[config.mk]
export PLATFORM = ihp-sg13g2
export DESIGN_NAME = dot_matrix_scan_capture
export DESIGN_NICKNAME = d
export VERILOG_FILES = /design/src/rtl/dot_matrix_pkg.sv /design/src/rtl/scan_frame_buffer.sv /design/src/rtl/dot_matrix_scan_capture.sv
export SDC_FILE = /design/constraint.sdc
export NUM_CORES = 1
export LEC_CHECK = 0
export BUFFER_PORTS_ARGS = -buffer_cell sg13g2_buf_1
export CORE_AREA = 24 24 336 339
export DETAILED_ROUTE_END_ITERATION = 16
export DIE_AREA = 0 0 360 363
export GPL_TIMING_DRIVEN = 0
export PLACE_DENSITY = 0.59
export REMOVE_ABC_BUFFERS = 1
export SETUP_SLACK_MARGIN = 0.02
export SKIP_LAST_GASP = 1
export SLEW_MARGIN = 20
export SYNTH_ARGS = -nofsm -noshare
export SYNTH_HDL_FRONTEND = slang
export SYNTH_HIERARCHICAL = 1
export SYNTH_SLANG_ARGS = --single-unit
[constraint.sdc]
create_clock -name clk -period 11 [get_ports clk]
set_clock_uncertainty 0.1 [all_clocks]
set_input_delay 0.55 -clock clk [delete_from_list [all_inputs] [get_ports clk]]
set_output_delay 0.55 -clock clk [all_outputs]
set_load 0.02 [all_outputs]
[src/rtl/dot_matrix_pkg.sv]
// Shared types and constants for the 16x16 dot-matrix scan capture block.
package dot_matrix_pkg;

  localparam int COLS            = 16;
  localparam int ROWS            = 16;
  localparam int CW              = 4;
  localparam int TIMEOUT_DEFAULT = 1024;

  typedef logic [ROWS-1:0] row_t;
  typedef row_t [COLS-1:0] frame_t;

  typedef enum logic [1:0] {
    SYNC    = 2'd0,
    CAPTURE = 2'd1,
    COMMIT  = 2'd2
  } cap_state_t;

  function automatic logic [7:0] sat_inc8(input logic [7:0] v);
    return (v == 8'hFF) ? v : v + 8'd1;
  endfunction

endpackage

[src/rtl/scan_frame_buffer.sv]
// Shadow/committed frame double buffer with registered readback.
// SCAN_CAPTURE_DIFF_EN adds a shadow-vs-committed compare output.
module scan_frame_buffer
  import dot_matrix_pkg::*;
(
  input  logic          clk,
  input  logic          rst,
  input  logic          wr_en,
  input  logic [CW-1:0] wr_col,
  input  row_t          wr_rows,
  input  logic          commit,
  input  logic [CW-1:0] rd_col,
`ifdef SCAN_CAPTURE_DIFF_EN
  output logic          frame_diff,
`endif
  output row_t          rd_rows
);

  frame_t shadow_q, shadow_d;
  frame_t committed_q, committed_d;
  row_t   rd_rows_q, rd_rows_d;

  always_comb begin
    shadow_d = shadow_q;
    if (wr_en) begin
      shadow_d[wr_col] = wr_rows;
    end
    committed_d = commit ? shadow_q : committed_q;
    // Read sees the committed image as it was before this edge's commit.
    rd_rows_d = committed_q[rd_col];
  end

  always_ff @(posedge clk or posedge rst) begin
    if (rst) begin
      shadow_q    <= '0;
      committed_q <= '0;
      rd_rows_q   <= '0;
    end else begin
      shadow_q    <= shadow_d;
      committed_q <= committed_d;
      rd_rows_q   <= rd_rows_d;
    end
  end

  assign rd_rows = rd_rows_q;

`ifdef SCAN_CAPTURE_DIFF_EN
  logic [COLS-1:0] col_diff;
  for (genvar gi = 0; gi < COLS; gi++) begin : g_diff
    assign col_diff[gi] = |(shadow_q[gi] ^ committed_q[gi]);
  end
  assign frame_diff = |col_diff;
`endif

endmodule

[src/rtl/dot_matrix_scan_capture.sv]
// Rebuilds 16x16 dot-matrix frames from the column scan stream; flags errors and stalls.
// Optional macro SCAN_CAPTURE_DIFF_EN enables frame_changed (frame compare on commit).
module dot_matrix_scan_capture
  import dot_matrix_pkg::*;
#(
  parameter int TIMEOUT = TIMEOUT_DEFAULT
) (
  input  logic            clk,
  input  logic            rst,
  input  logic            scan_valid,
  input  logic [CW-1:0]   scan_cols,
  input  logic [ROWS-1:0] scan_rows,
  input  logic [CW-1:0]   rd_col,
  output logic [ROWS-1:0] rd_rows,
  output logic            frame_done,
  output logic            frame_changed,
  output logic            seq_err,
  output logic            stall,
  output logic            locked,
  output logic [7:0]      frame_count,
  output logic [7:0]      err_count
);

  localparam int            IW        = $clog2(TIMEOUT + 1);
  localparam logic [IW-1:0] TIMEOUT_V = IW'(TIMEOUT);
  localparam logic [CW-1:0] LAST_COL  = CW'(COLS - 1);
  localparam logic [CW-1:0] COL_ONE   = CW'(1);

  cap_state_t    state_q, state_d;
  logic [CW-1:0] expect_q, expect_d;
  logic [IW-1:0] idle_q, idle_d, idle_inc;
  logic          frame_done_q, frame_done_d;
  logic          seq_err_q, seq_err_d;
  logic          stall_q, stall_d;
  logic          locked_q, locked_d;
  logic [7:0]    frame_count_q, frame_count_d;
  logic [7:0]    err_count_q, err_count_d;
  logic          wr_en;
  logic          commit;

  always_comb begin
    state_d       = state_q;
    expect_d      = expect_q;
    idle_d        = '0;
    idle_inc      = idle_q + 1'b1;
    frame_done_d  = 1'b0;
    seq_err_d     = 1'b0;
    stall_d       = 1'b0;
    frame_count_d = frame_count_q;
    err_count_d   = err_count_q;
    wr_en         = 1'b0;
    commit        = 1'b0;

    case (state_q)
      SYNC: begin
        if (scan_valid && scan_cols == '0) begin
          wr_en    = 1'b1;
          expect_d = COL_ONE;
          state_d  = CAPTURE;
        end
      end

      CAPTURE: begin
        if (scan_valid) begin
          if (scan_cols == expect_q) begin
            wr_en = 1'b1;
            if (expect_q == LAST_COL) begin
              state_d  = COMMIT;
              expect_d = '0;
            end else begin
              expect_d = expect_q + 1'b1;
            end
          end else if (scan_cols == expect_q - 1'b1) begin
            // Repeated strobe of the column just taken: latest data wins.
            wr_en = 1'b1;
          end else begin
            seq_err_d   = 1'b1;
            err_count_d = sat_inc8(err_count_q);
            if (scan_cols == '0) begin
              wr_en    = 1'b1;
              expect_d = COL_ONE;
            end else begin
              state_d  = SYNC;
              expect_d = '0;
            end
          end
        end else if (idle_inc == TIMEOUT_V) begin
          stall_d     = 1'b1;
          err_count_d = sat_inc8(err_count_q);
          state_d     = SYNC;
          expect_d    = '0;
        end else begin
          idle_d = idle_inc;
        end
      end

      COMMIT: begin
        commit        = 1'b1;
        frame_done_d  = 1'b1;
        frame_count_d = frame_count_q + 8'd1;
        // A column 0 arriving now is the start of the next frame.
        if (scan_valid && scan_cols == '0) begin
          wr_en    = 1'b1;
          expect_d = COL_ONE;
          state_d  = CAPTURE;
        end else begin
          state_d  = SYNC;
          expect_d = '0;
        end
      end

      default: begin
        state_d  = SYNC;
        expect_d = '0;
      end
    endcase

    locked_d = (state_d == CAPTURE);
  end

  always_ff @(posedge clk or posedge rst) begin
    if (rst) begin
      state_q       <= SYNC;
      expect_q      <= '0;
      idle_q        <= '0;
      frame_done_q  <= 1'b0;
      seq_err_q     <= 1'b0;
      stall_q       <= 1'b0;
      locked_q      <= 1'b0;
      frame_count_q <= '0;
      err_count_q   <= '0;
    end else begin
      state_q       <= state_d;
      expect_q      <= expect_d;
      idle_q        <= idle_d;
      frame_done_q  <= frame_done_d;
      seq_err_q     <= seq_err_d;
      stall_q       <= stall_d;
      locked_q      <= locked_d;
      frame_count_q <= frame_count_d;
      err_count_q   <= err_count_d;
    end
  end

`ifdef SCAN_CAPTURE_DIFF_EN
  logic frame_diff;
  logic frame_changed_q, frame_changed_d;

  assign frame_changed_d = commit & frame_diff;

  always_ff @(posedge clk or posedge rst) begin
    if (rst) begin
      frame_changed_q <= 1'b0;
    end else begin
      frame_changed_q <= frame_changed_d;
    end
  end

  assign frame_changed = frame_changed_q;
`else
  assign frame_changed = 1'b0;
`endif

  scan_frame_buffer u_buf (
    .clk        (clk),
    .rst        (rst),
    .wr_en      (wr_en),
    .wr_col     (scan_cols),
    .wr_rows    (scan_rows),
    .commit     (commit),
    .rd_col     (rd_col),
`ifdef SCAN_CAPTURE_DIFF_EN
    .frame_diff (frame_diff),
`endif
    .rd_rows    (rd_rows)
  );

  assign frame_done  = frame_done_q;
  assign seq_err     = seq_err_q;
  assign stall       = stall_q;
  assign locked      = locked_q;
  assign frame_count = frame_count_q;
  assign err_count   = err_count_q;

endmodule

==> summary by stage, run 1 <==
Critical path
The data arrival time of the critical path is a little under 4 ns. The largest fanout of any net on the critical path is 8. The required time reported for the critical path endpoint is ~11 ns. The timing endpoint of the critical path is u_buf/shadow_q[180]. In this run the worst setup path begins at expect_q[1].

In this run the register-to-register setup slack is 7.22 ns. The setup path with the least slack is of type flip-flop to flip-flop. The worst register-to-register path has a depth of 12. The worst register-to-register path begins at expect_q[1]. The kind of launch point of the worst setup path is a flip-flop.

The worst setup path is captured at a flip-flop. The worst register-to-register path ends at u_buf/shadow_q[180].

Global routing
The remaining global-route overflow is 0. The maximum number of pins on one net before global-route repair is 17. The wire length of the first global-routing pass is 116000 microns. The initial antenna violation count came to 0. In the global route stage, overall resource usage came out at 7.78%. The via count of the first global-routing pass is 14648.

Min path
The worst hold path class is flip-flop to flip-flop. The startpoint identified for the worst hold timing path is frame_count[7].

Yosys
By area the synthesized netlist is led by dfrbpq_1 (64%), mux2_1 (21%), mux4_1 (5.6%). Multiplexer cells account for 27.4% of the synthesized area. The xor and xnor fraction of the mapped netlist area is 0.769%. The flip-flop and latch count after synthesis is 564.

The Yosys step of the flow raised 4 warnings. Synthesis instantiated 34 different standard cells from the library. The largest total area in the synthesized netlist belongs to dfrbpq_1. The cell area after technology mapping is 43400 sq um. The area share of the leading cell type in the synthesized netlist is roughly 64%. The part of the Yosys area used for sequential elements is 63.6%.

The synthesized-area fraction occupied by and/or/nand/nor cells is under 10%. Synthesis produced 1507 cells. The dominant combinational cell family by area after synthesis is multiplexers. In this run the mean area of a mapped cell was 28.8 sq um.

The complex-gate fraction of the synthesized area is between 1.5 and 2%.

Drt
For this block, the routed nets add up to 78100 microns of wire. The detailed router put a total of 37700 microns of wire on Metal2. The routed wire length on Metal3 is 39100 microns. The number of nets with antenna violations after routing is 0.

Detailed routing placed a total of 1250 microns of wire on Metal4. The ratio of routed vias to standard cells is around 7.3. The count of TritonRoute iterations in the first routing pass is 4. After detailed routing, the number of remaining DRC violations is 0. The average wire length per cell after detail routing is approximately 44 microns.

The number of DRC violations after detailed-routing iteration 0 is just under 500. The detailed router placed 13047 vias in this run.

Finish
Cells fill about half of the core in the end. The finished layout cell area is 48600 sq um. The area added between synthesis and finish is 11.8%. The layout filler cell count is slightly below 5000. The filler-free cell count of the finished design is between 1500 and 2000. The share of cells above drive strength 1 is 6.86%. The number of antenna diodes in the final layout is 0. The final net count is around 1800.

Pwr
For this design the total switching power over the nets is 0.713 mW. Summed over all cells, the static leakage comes to 3370 nW. The logic gate share of total power is under 10%.

The power per unit of standard cell area is 101 nW/um^2. In this run, the clock network consumes 38.9% of the power. The internal portion of the total power is around 4.2 mW. The proportion of total power due to net switching is roughly 15%. The largest voltage drop on the vdd net is 1.08 mV. Of the total power, registers draw 58.3%.

Floorplanning
The number of cell rows is 82. The die covers 131000 sq um. The flow inserted 0 tap cells. The horizontal die dimension is 360 microns. The core area is 96700 sq um. The number of top-level pins is between 60 and 70. The vertical die dimension is 363 microns. The starting density of the core is 44.9%.

Clock tree
Once the clock tree was built, the setup fixing pass inserted 0 buffers. TritonCTS built the clock tree. The hold buffer count at cts is 0. The tree built by TritonCTS fans out to ~560 sinks. The clock buffer count from CTS is 88. Clock-pin slew was measured on the worst setup and hold paths at 0.02 ns. The cell sitting at the root of the clock tree is a buf_16. The number of gates resized after cts is 0. At the later pin of the worst-skew pair, clock insertion delay measures 0.33 ns. The number of buffers on the longest clock path is 3. The H-tree was split into 4 levels.

Status
The final reports fail on fanout limit. The flow ran to the end, but the final reports show violations.

Placement
Once placement finished, the instance area stood at 44200 sq um. The port buffer count is 62. The cell count after placement is approximately 1700. The final RePlAce weighted congestion is 0.484. Summed over all nets, the half-perimeter wirelength after detailed placement is 53900 microns.

STA
The maximum clock rate is between 0.2 and 0.3 GHz. The period utilization is roughly 34%. The clock period minus final worst setup slack is 3.78 ns. The count of final max-slew check failures is 0.

The worst pin sits at a relative slew slack of 74.2%. The number of max-fanout violations in the final report is 1. The transition time at the pin with the least slew margin is 0.647 ns. The number of endpoints with negative hold slack in the final report is 0. Setup violations remaining at the end of the flow were counted as 0.

Hold timing on the final database bottoms out at a slack of 0.178 ns. Setup repair after global routing left no endpoint under its margin.

Job
The number of violations of the max-capacitance limit is 0.
[cells in the final DEF (no fill, tap or decap), drive strengths merged]
cell	instances
xnor2	11
xor2	12
a21o	6
buf	408
a21oi	5
or4	3
nor3	11
dfrbpq	564
nor2	32
mux4	64
nand3	8
nor2b	7
mux2	520
nand4	7
or2	3
nand2	38
and2	4
nand3b	2
o21ai	8
inv	11
nor4	10
tielo	1
nand2b	10
a221oi	11
a22oi	33
and4	3
[routing by layer]
layer	global-route usage, %	vias up	share of wire (%)
Metal5	0	-	0.023
Metal4	0	4	1.6
Metal3	14.1	122	50
Metal2	17.3	6353	48
Metal1	-	6568	-
[per-stage QoR]
| step | power, mW | setup TNS, ns | setup WS [ns] |
|---|---|---|---|
| finish | 4.89 | 0 | 7.22 |
| global route | 4.99 | 0 | 6.94 |
| CTS | 4.91 | 0 | 7.26 |
| detailed placement | 3.01 | 0 | 6.95 |
| global placement | 3.11 | -1723.01 | -2.71 |
| floorplan | 3.01 | 0 | 1.28 |
[registers in the layout, summed over array words and instances, names as in the netlist]
signal / flops
expect_q: 4
frame_count: 8
u_buf/shadow_q: 256
state_q: 2
seq_err: 1
frame_done: 1
idle_q: 11
u_buf/rd_rows: 16
u_buf/committed_q: 256
err_count: 8
stall: 1
[critical path, cell delays in order, from the launching register on]
cell and delay [ns]:
dfrbpq_1 0.18, buf_1 0.17, xor2_1 0.31, nand2_1 0.10, a221oi_1 0.29, buf_1 0.24
o21ai_1 0.14, a221oi_1 0.31, nand3_1 0.27, nor2_1 0.35, buf_1 0.49, buf_1 0.45
mux2_1 0.24
[worst min-delay path by stage]
stage,endpoint,depth (start not counted)
after global routing,u_buf/committed_q[163],1
after global placement,frame_count[7],1
after CTS,frame_count[7],1
after detailed placement,frame_count[7],1
after floorplan,idle_q[10],2
final,frame_count[7],1
[power by group through the flow]
stage | Combinational [mW] | Sequential, mW | Clock, mW
after global placement | 0.140 | 2.97 | 0
after detailed placement | 0.140 | 2.87 | 0
after CTS | 0.140 | 2.85 | 1.92
after global routing | 0.151 | 2.85 | 1.99
after floorplan | 0.0750 | 2.94 | 0
final | 0.139 | 2.85 | 1.90
[cells by family after synthesis]
kind of cell | Yosys count
other cells | 1
simple gates | 138
xor+xnor | 23
compound gates | 63
buf+inv | 134
mux | 584
flops | 564
[cells in the mapped netlist]
cell and n:
dfrbpq_1 564, mux2_1 504, mux4_1 64, buf_1 48
nand2_1 37, a22oi_1 33, buf_2 32, nor2_1 31
buf_8 27, buf_4 17, mux2_2 16, xor2_1 12
a221oi_1 11, xnor2_1 11, inv_1 10, nand2b_1 10
nand3_1 8, nor4_1 8, o21ai_1 8, nand4_1 7
nor2b_1 7, a21o_1 6, nor3_1 6, a21oi_1 5
nor3_2 5, and2_1 4, and4_1 3, or2_1 3
or4_1 3, nand3b_1 2, nor4_2 2, nand2_2 1
nor2_2 1, tielo 1
[cell type report]
class | instances | area (sq um) | area share [%]
sequential | 564 | 27600 | 56.9
multi-input combinational | 808 | 14200 | 29.3
clock buffer | 97 | 4400 | 9.06
timing repair buffer | 311 | 2260 | 4.65
inverter | 10 | 54.4 | 0.112
clock inverter | 1 | 10.9 | 0.0224
tie | 1 | 7.26 | 0.0149
(Power assumes the default switching activity.)
==> run 2: changes to the inputs <==
--- a/config.mk
+++ b/config.mk
@@ -10,7 +10,7 @@
 export DETAILED_ROUTE_END_ITERATION = 16
 export DIE_AREA = 0 0 360 363
 export GPL_TIMING_DRIVEN = 0
-export PLACE_DENSITY = 0.59
+export PLACE_DENSITY = 0.62
 export REMOVE_ABC_BUFFERS = 1
 export SETUP_SLACK_MARGIN = 0.02
 export SKIP_LAST_GASP = 1
==> constraint.sdc (replaced) <==
create_clock -name clk -period 3.1 [get_ports clk]
set_clock_uncertainty 0.1 [all_clocks]
set_input_delay 0.155 -clock clk [delete_from_list [all_inputs] [get_ports clk]]
set_output_delay 0.155 -clock clk [all_outputs]
set_load 0.02 [all_outputs]
==> run 2 against run 1 <==
Clock power increased to 3.5 times the previous value. The run still ends with fanout limit unresolved. Clock-buffer cell count unchanged. Utilization increased by 0.21 points. Final area increased by 0.42%. Wire length increased by 0.13%. Hold slack got worse by 0.070 ns. Cell count increased by 0.56%. Via count decreased by 1.3%. Global-route usage decreased by 0.083 points. Register-to-register slack got worse by 7.0 ns.
==> summary by stage, run 2 (synthesis results as in run 1) <==
STA
The final setup violation count came to 0 (unchanged). The number of endpoints with negative hold slack in the final report is 0 (unchanged). The relative slew slack came to 80.0% (was 74.2%). The period utilization came to 94.0% (was 34.4%). The transition time at the pin with the least slew margin was 0.502 ns (was 0.647 ns). The count of final max-slew check failures was 0 (unchanged). The maximum clock rate is 0.343 GHz (was 0.264 GHz). The worst hold slack is 0.108 ns (was 0.178 ns). The number of max-fanout violations in the final report is 1 (unchanged). The clock period minus final worst setup slack is 2.91 ns (was 3.78 ns).

Finish
The leading cell type in the layout, fill and taps excluded is dfrbpq_1 (unchanged). The multi-input gate area in the final layout is 14200 sq um (about the same). The layout filler cell count was 4887 (was 4908). The share of cells above drive strength 1 came to 7.88% (was 6.86%). The area added between synthesis and finish was 12.3% (was 11.8%).

The antenna diode instance count is 0 (unchanged). The final standard cell utilization of the core is 50.4% (was 50.2%). The area taken by flip-flops and latches is 27600 sq um (unchanged). The finished layout cell area is 48800 sq um (was 48600 sq um). The final net count came to 1821 (was 1811). Commonest non-fill, non-tap cells in the layout: dfrbpq_1 (564), mux2_1 (504), buf_1 (298), buf_16 (97), mux4_1 (64) (was dfrbpq_1 (564), mux2_1 (504), buf_1 (311), buf_16 (97), mux4_1 (64)).

Clock tree
The clock latency reported for the late side of the worst-skew pair is 0.32 ns (was 0.33 ns). The clock tree from TritonCTS is built (unchanged). The number of buffers on the longest clock path is 3 (unchanged). The clock buffer count from CTS was 88 (unchanged). The number of levels the H-tree was split into is 4 (unchanged). The post-CTS clock slew at the launch and capture registers of the worst setup and hold paths is 0.02 ns (about the same). The library cell used as clock root buffer is buf_16 (unchanged). The number of clock sinks is 564 (unchanged).

Drt
The routed wire length on Metal4 is 595 microns (was 1250 microns). The total DRC errors in the routed layout is 0 (unchanged). The total number of vias is 12875 (was 13047).

The average wire length per cell after detail routing was 43.4 microns (was 43.6 microns). The final routed wirelength across all metal layers is 78200 microns (was 78100 microns). The count of TritonRoute iterations in the first routing pass is 4 (unchanged). The routed wire length on Metal3 is 39900 microns (was 39100 microns). The number of nets with antenna violations after routing is 0 (unchanged).

The number of DRC violations after detailed-routing iteration 0 is 536 (was 495). The ratio of routed vias to standard cells was 7.14 (was 7.28). The sum of routed wire segments on Metal2 is 37700 microns (about the same).

Floorplanning
The number of cell rows was 82 (unchanged). The vertical die dimension came to 363 microns (unchanged). The number of top-level pins came to 64 (unchanged). The horizontal die dimension came to 360 microns (unchanged). The core area was 96700 sq um (unchanged). The starting density of the core came to 44.9% (unchanged). The overall die area came to 131000 sq um (unchanged). The number of well taps is 0 (unchanged).

Global routing
The wire length of the first global-routing pass is 115000 microns (was 116000 microns). The remaining global-route overflow is 0 (unchanged). The initial antenna violation count came to 0 (unchanged). The maximum number of pins on one net before global-route repair is 17 (unchanged). The total routing resource utilization after global routing came to 7.70% (was 7.78%). The via count of the first global-routing pass is 14410 (was 14648).

Pwr
The internal power came to 14.8 mW (was 4.17 mW). The part of the total power dissipated in the clock network was 38.8% (was 38.9%). The proportion of total power due to net switching is 14.5% (was 14.6%).

The reported leakage power is 3370 nW (about the same). The power per unit of standard cell area was 355 nW/um^2 (was 101 nW/um^2). The logic gate share of total power was 2.9% (was 2.8%). The largest voltage drop on the vdd net is 3.33 mV (was 1.08 mV). The net switching power of the design is 2.51 mW (was 0.713 mW). The portion of total power attributed to sequential cells is 58.3% (about the same).

Critical path
The data arrival time of the critical path is 3.01 ns (was 3.89 ns). The register-to-register path setup slack is 0.19 ns (was 7.22 ns). The required time reported for the critical path endpoint came to 3.20 ns (was 11.11 ns). The timing endpoint of the critical path is u_buf/shadow_q[230] (was u_buf/shadow_q[180]).

The delay of the slowest cell on the worst path is 0.27 ns (was 0.49 ns). Worst path cell trace: buf_1 > xor2_1 > nand2_1 > a221oi_1 > buf_2 > buf_1 > o21ai_1 > a221oi_1 > buf_2 > nand3b_1 > nor2_2 > buf_4 > buf_2 > mux2_1 (was buf_1 > xor2_1 > nand2_1 > a221oi_1 > buf_1 > o21ai_1 > a221oi_1 > nand3_1 > nor2_1 > buf_1 > buf_1 > mux2_1). The end of the worst register-to-register path was u_buf/shadow_q[230] (was u_buf/shadow_q[180]). The most repeated library cell on the critical path is buf_2 (was buf_1). The source of the critical timing path is expect_q[1] (unchanged). The reg-to-reg critical path startpoint is expect_q[1] (unchanged). The kind of launch point of the worst setup path was a flip-flop (unchanged).

The length in cells of the worst reg-to-reg path was 14 (was 12). The largest fanout of any net on the critical path is 8 (unchanged). The cell at the slowest stage of the critical path is buf_2 (was buf_1).

The path type of the worst setup path is flip-flop to flip-flop (unchanged). The endpoint class of the critical path is a flip-flop (unchanged).

Placement
The final RePlAce weighted congestion is 0.489 (was 0.484). The detailed placement HPWL came to 52200 microns (was 53900 microns). The cell area reported after detailed placement is 44100 sq um (was 44200 sq um). The port buffer count is 62 (unchanged).

Status
Violations in the final reports: fanout limit (unchanged). Outcome: finished, violations left (unchanged).

Min path
The worst hold path class is input pin to async pin (was flip-flop to flip-flop).

Job
The number of violations of the max-capacitance limit is 0 (unchanged).
==> run 2: worst min-delay path by stage <==
stage | startpoint | endpoint | slack, ns | depth (start not counted)
3_5_place_dp | frame_count[7] | frame_count[7] | 0.18 | 1
3_3_place_gp | frame_count[7] | frame_count[7] | 0.17 | 1
4_1_cts | scan_valid | err_count[1] | 0.04 | 4
2_1_floorplan | idle_q[10] | idle_q[10] | 0.17 | 2
6_report | rst | idle_q[8] | 0.11 | 3
5_1_grt | scan_valid | stall | 0.09 | 4
==> run 2: metrics by stage <==
step	setup WS [ns]	setup TNS [ns]	std cells	power, mW
2_1_floorplan	-6.44	-4886.49	1383	10.7
3_3_place_gp	-10.54	-7908.47	1445	11.0
3_5_place_dp	-0.881	-47.85	1690	10.7
4_1_cts	0.0272	0	1796	17.4
5_1_grt	-0.00611	-0.0102	1802	17.7
6_report	0.186	0	1802	17.3
==> run 2: layout make-up <==
class                           instances  area share (%)
Multi-Input combinational cell        808            29.2
Timing Repair Buffer                  321            5.02
Tie cell                                1          0.0149
Clock inverter                          1          0.0223
Inverter                               10           0.112
Sequential cell                       564            56.6
Clock buffer                           97            9.02
==> run 2: repair_timing <==
action                     4_1_cts  5_1_grt
hold endpoints to repair         7        0
hold buffers                     7        0
pin swaps                        2        3
setup endpoints to repair      144      233
setup buffers                    1        6
resized for setup               13        9
==> run 2: metal layers <==
| layer | global-route usage, % | share of wire [%] | up-vias |
|---|---|---|---|
| Metal5 | 0 | 0 | - |
| Metal4 | 0.0289 | 0.76 | 0 |
| Metal3 | 14.2 | 51 | 81 |
| Metal2 | 16.7 | 48 | 6206 |
| Metal1 | - | - | 6588 |
==> run 2: power by group through the flow <==
stage	combinational, mW	sequential (mW)	clock [mW]
final	0.505	10.1	6.72
after global routing	0.546	10.1	7.01
after CTS	0.502	10.1	6.77
after detailed placement	0.492	10.2	0
after global placement	0.492	10.5	0
after floorplan	0.266	10.4	0
==> run 2: worst max-delay path, delay by kind of cell, from the launching register on <==
kind | cells | cell delay [ns]
buffers and inverters | 6 | 1.10
and+or+nand+nor | 3 | 0.48
AOI/OAI and AO/OA | 3 | 0.46
xor gates and xnor gates | 1 | 0.25
muxes | 1 | 0.22
DFF | 1 | 0.18
==> run 3: changes to the inputs <==
--- a/config.mk
+++ b/config.mk
@@ -7,10 +7,12 @@
 export LEC_CHECK = 0
 export BUFFER_PORTS_ARGS = -buffer_cell sg13g2_buf_1
 export CORE_AREA = 24 24 336 339
+export CTS_BUF_LIST = sg13g2_buf_4
 export DETAILED_ROUTE_END_ITERATION = 16
 export DIE_AREA = 0 0 360 363
 export GPL_TIMING_DRIVEN = 0
 export PLACE_DENSITY = 0.62
+export RECOVER_POWER = 50
 export REMOVE_ABC_BUFFERS = 1
 export SETUP_SLACK_MARGIN = 0.02
 export SKIP_LAST_GASP = 1
==> run 3 against run 2 <==
The flow still finishes with violations (fanout limit). Utilization is 2.1 points lower. Global-route usage hardly changed. Power is 20% lower. Setup slack worse by 0.022 ns. Critical path depth stayed put. Clock power is 50% lower. Critical path type is now input pin to flip-flop. Largest cell class unchanged.
==> summary by stage, run 3 (synthesis results as in run 1) <==
Floorplanning
The core area is 96700 sq um (unchanged). The number of top-level pins is 64 (unchanged). The number of cell rows came to 82 (unchanged). The overall die area is 131000 sq um (unchanged). The vertical die dimension is 363 microns (unchanged). The horizontal die dimension came to 360 microns (unchanged). The number of well taps is 0 (unchanged). The starting density of the core is 44.9% (unchanged).

Critical path
Worst path cell trace: dlygate4sd3_1 > buf_1 > buf_1 > xor2_1 > nand2_1 > a221oi_1 > buf_1 > o21ai_1 > a221oi_1 > buf_2 > nand2b_1 > nor3_1 > buf_1 > mux2_1 (was buf_1 > xor2_1 > nand2_1 > a221oi_1 > buf_2 > buf_1 > o21ai_1 > a221oi_1 > buf_2 > nand3b_1 > nor2_2 > buf_4 > buf_2 > mux2_1). The source of the critical timing path is scan_cols[1] (was expect_q[1]). The reg-to-reg critical path startpoint is expect_q[1] (unchanged).

The delay of the slowest cell on the worst path was 0.44 ns (was 0.27 ns). The end of the worst register-to-register path is u_buf/shadow_q[132] (was u_buf/shadow_q[230]). The endpoint class of the critical path is a flip-flop (unchanged). The timing endpoint of the critical path is u_buf/shadow_q[132] (was u_buf/shadow_q[230]).

The largest fanout of any net on the critical path came to 8 (unchanged). The required time reported for the critical path endpoint is 3.36 ns (was 3.20 ns). The register-to-register path setup slack was 0.16 ns (was 0.19 ns).

The length in cells of the worst reg-to-reg path is 12 (was 14). The most repeated library cell on the critical path was buf_1 (was buf_2). The cell at the slowest stage of the critical path is buf_1 (was buf_2). The data arrival time of the critical path is 3.19 ns (was 3.01 ns).

The path type of the worst setup path is input pin to flip-flop (was flip-flop to flip-flop). The kind of launch point of the worst setup path is an input pin (was flip-flop).

Global routing
The via count of the first global-routing pass is 14689 (was 14410). The wire length of the first global-routing pass is 116000 microns (was 115000 microns). The total routing resource utilization after global routing is 7.72% (was 7.70%). The remaining global-route overflow came to 0 (unchanged). The maximum number of pins on one net before global-route repair is 17 (unchanged).

The initial antenna violation count is 0 (unchanged).

Drt
The count of TritonRoute iterations in the first routing pass is 4 (unchanged). The total number of vias is 13123 (was 12875). The final routed wirelength across all metal layers is 78300 microns (was 78200 microns). The number of nets with antenna violations after routing was 0 (unchanged). The number of DRC violations after detailed-routing iteration 0 is 584 (was 536). The average wire length per cell after detail routing is 41.2 microns (was 43.4 microns). The total DRC errors in the routed layout came to 0 (unchanged). The ratio of routed vias to standard cells was 6.91 (was 7.14).

Placement
The port buffer count was 62 (unchanged). The detailed placement HPWL came to 52200 microns (unchanged). The final RePlAce weighted congestion is 0.489 (unchanged). The cell area reported after detailed placement is 44100 sq um (unchanged).

The setup slack at placement is -0.881 ns (unchanged). The cell count after placement is 1690 (unchanged).

Clock tree
The number of buffers on the longest clock path is 3 (unchanged). The clock buffer count from CTS is 116 (was 88). The number of clock sinks is 564 (unchanged). The library cell used as clock root buffer is buf_4 (was buf_16). The number of levels the H-tree was split into is 4 (unchanged). The post-CTS clock slew at the launch and capture registers of the worst setup and hold paths is 0.05 ns (was 0.02 ns).

The clock tree from TritonCTS was built (unchanged). The clock latency reported for the late side of the worst-skew pair is 0.50 ns (was 0.32 ns).

STA
The period utilization is 94.7% (was 94.0%). Setup repair after global routing could not meet its margin everywhere. The maximum clock rate is 0.341 GHz (was 0.343 GHz). The final setup violation count is 0 (unchanged). The worst hold slack was 0.101 ns (was 0.108 ns). The transition time at the pin with the least slew margin came to 0.485 ns (was 0.502 ns). The count of final max-slew check failures is 0 (unchanged). The number of endpoints with negative hold slack in the final report is 0 (unchanged). The clock period minus final worst setup slack is 2.94 ns (was 2.91 ns). The post-route setup TNS came to 0 ns (unchanged). The worst path setup slack after routing was 0.164 ns (was 0.186 ns).

The number of max-fanout violations in the final report is 1 (unchanged). The relative slew slack was 80.6% (was 80.0%).

Finish
The filler-free cell count of the finished design is 1900 (was 1802). The antenna diode instance count came to 0 (unchanged). The layout filler cell count is 5132 (was 4887). Commonest non-fill, non-tap cells in the layout: dfrbpq_1 (564), mux2_1 (504), buf_1 (293), buf_4 (135), mux4_1 (64) (was dfrbpq_1 (564), mux2_1 (504), buf_1 (298), buf_16 (97), mux4_1 (64)). The area added between synthesis and finish was 7.72% (was 12.3%). The final standard cell utilization of the core was 48.4% (was 50.4%). The area taken by flip-flops and latches was 27600 sq um (unchanged). The final net count is 1859 (was 1821). The leading cell type in the layout, fill and taps excluded is dfrbpq_1 (unchanged). The share of cells above drive strength 1 is 10.3% (was 7.88%). The finished layout cell area is 46800 sq um (was 48800 sq um). The multi-input gate area in the final layout is 14200 sq um (about the same).

Min path
The worst hold path class was input pin to flip-flop (was input pin to async pin). Along the worst hold path, the cell count comes to 5. The startpoint of the lowest-slack hold path is scan_cols[2].

Pwr
The reported leakage power is 3390 nW (was 3370 nW). The power per unit of standard cell area is 298 nW/um^2 (was 355 nW/um^2). The largest voltage drop on the vdd net is 5.05 mV (was 3.33 mV). The total power of the final layout came to 13.9 mW (was 17.3 mW).

Status
Outcome: finished, violations left (unchanged). Violations in the final reports: fanout limit (unchanged).

Job
The number of violations of the max-capacitance limit came to 0 (unchanged).
==> run 3: report_power, final <==
part           switching, mW  total (mW)  internal, mW
combinational          0.283       0.511         0.227
sequential            0.0544        10.1          10.0
clock                   1.77        3.36          1.59
total                   2.11        13.9          11.8
==> run 3: layer usage <==
metal | wire (microns) | track usage [%] | share of wire, %
Metal2 | 37700 | 16.8 | 48
Metal3 | 39900 | 14.3 | 51
Metal4 | 652 | 0 | 0.83
Metal5 | 29 | 0 | 0.037
==> run 3: worst min path at each step <==
stage                          endpoint  slack (ns)
floorplan                    idle_q[10]        0.17
detailed placement       frame_count[7]        0.18
finish                       state_q[0]        0.10
global route        u_buf/shadow_q[237]        0.05
CTS                 u_buf/shadow_q[114]        0.01
global placement         frame_count[7]        0.17
==> run 3: area by class of cell <==
cell class | instances | area share (%)
sequential | 564 | 59.1
tie | 1 | 0.0155
clock inverter | 57 | 0.760
timing repair buffer | 331 | 5.65
multi-input combinational | 808 | 30.4
inverter | 10 | 0.116
clock buffer | 129 | 4.00
==> run 3: repair_timing <==
action                                  4_1_cts  5_1_grt
setup buffers                                 1        4
endpoints found under the hold margin       209        1
gates cloned                                  0        0
pin swaps                                     2        3
endpoints found under the setup margin      210      239
gates resized for setup                      16       11
hold buffers                                 18        1
==> run 3: critical path: cells and delay by family <==
family,cells,cell delay (ns)
xor gates and xnor gates,1,0.26
and+or+nand+nor,3,0.47
AOI/OAI and AO/OA,3,0.54
muxes,1,0.25
buffers and inverters,6,1.49
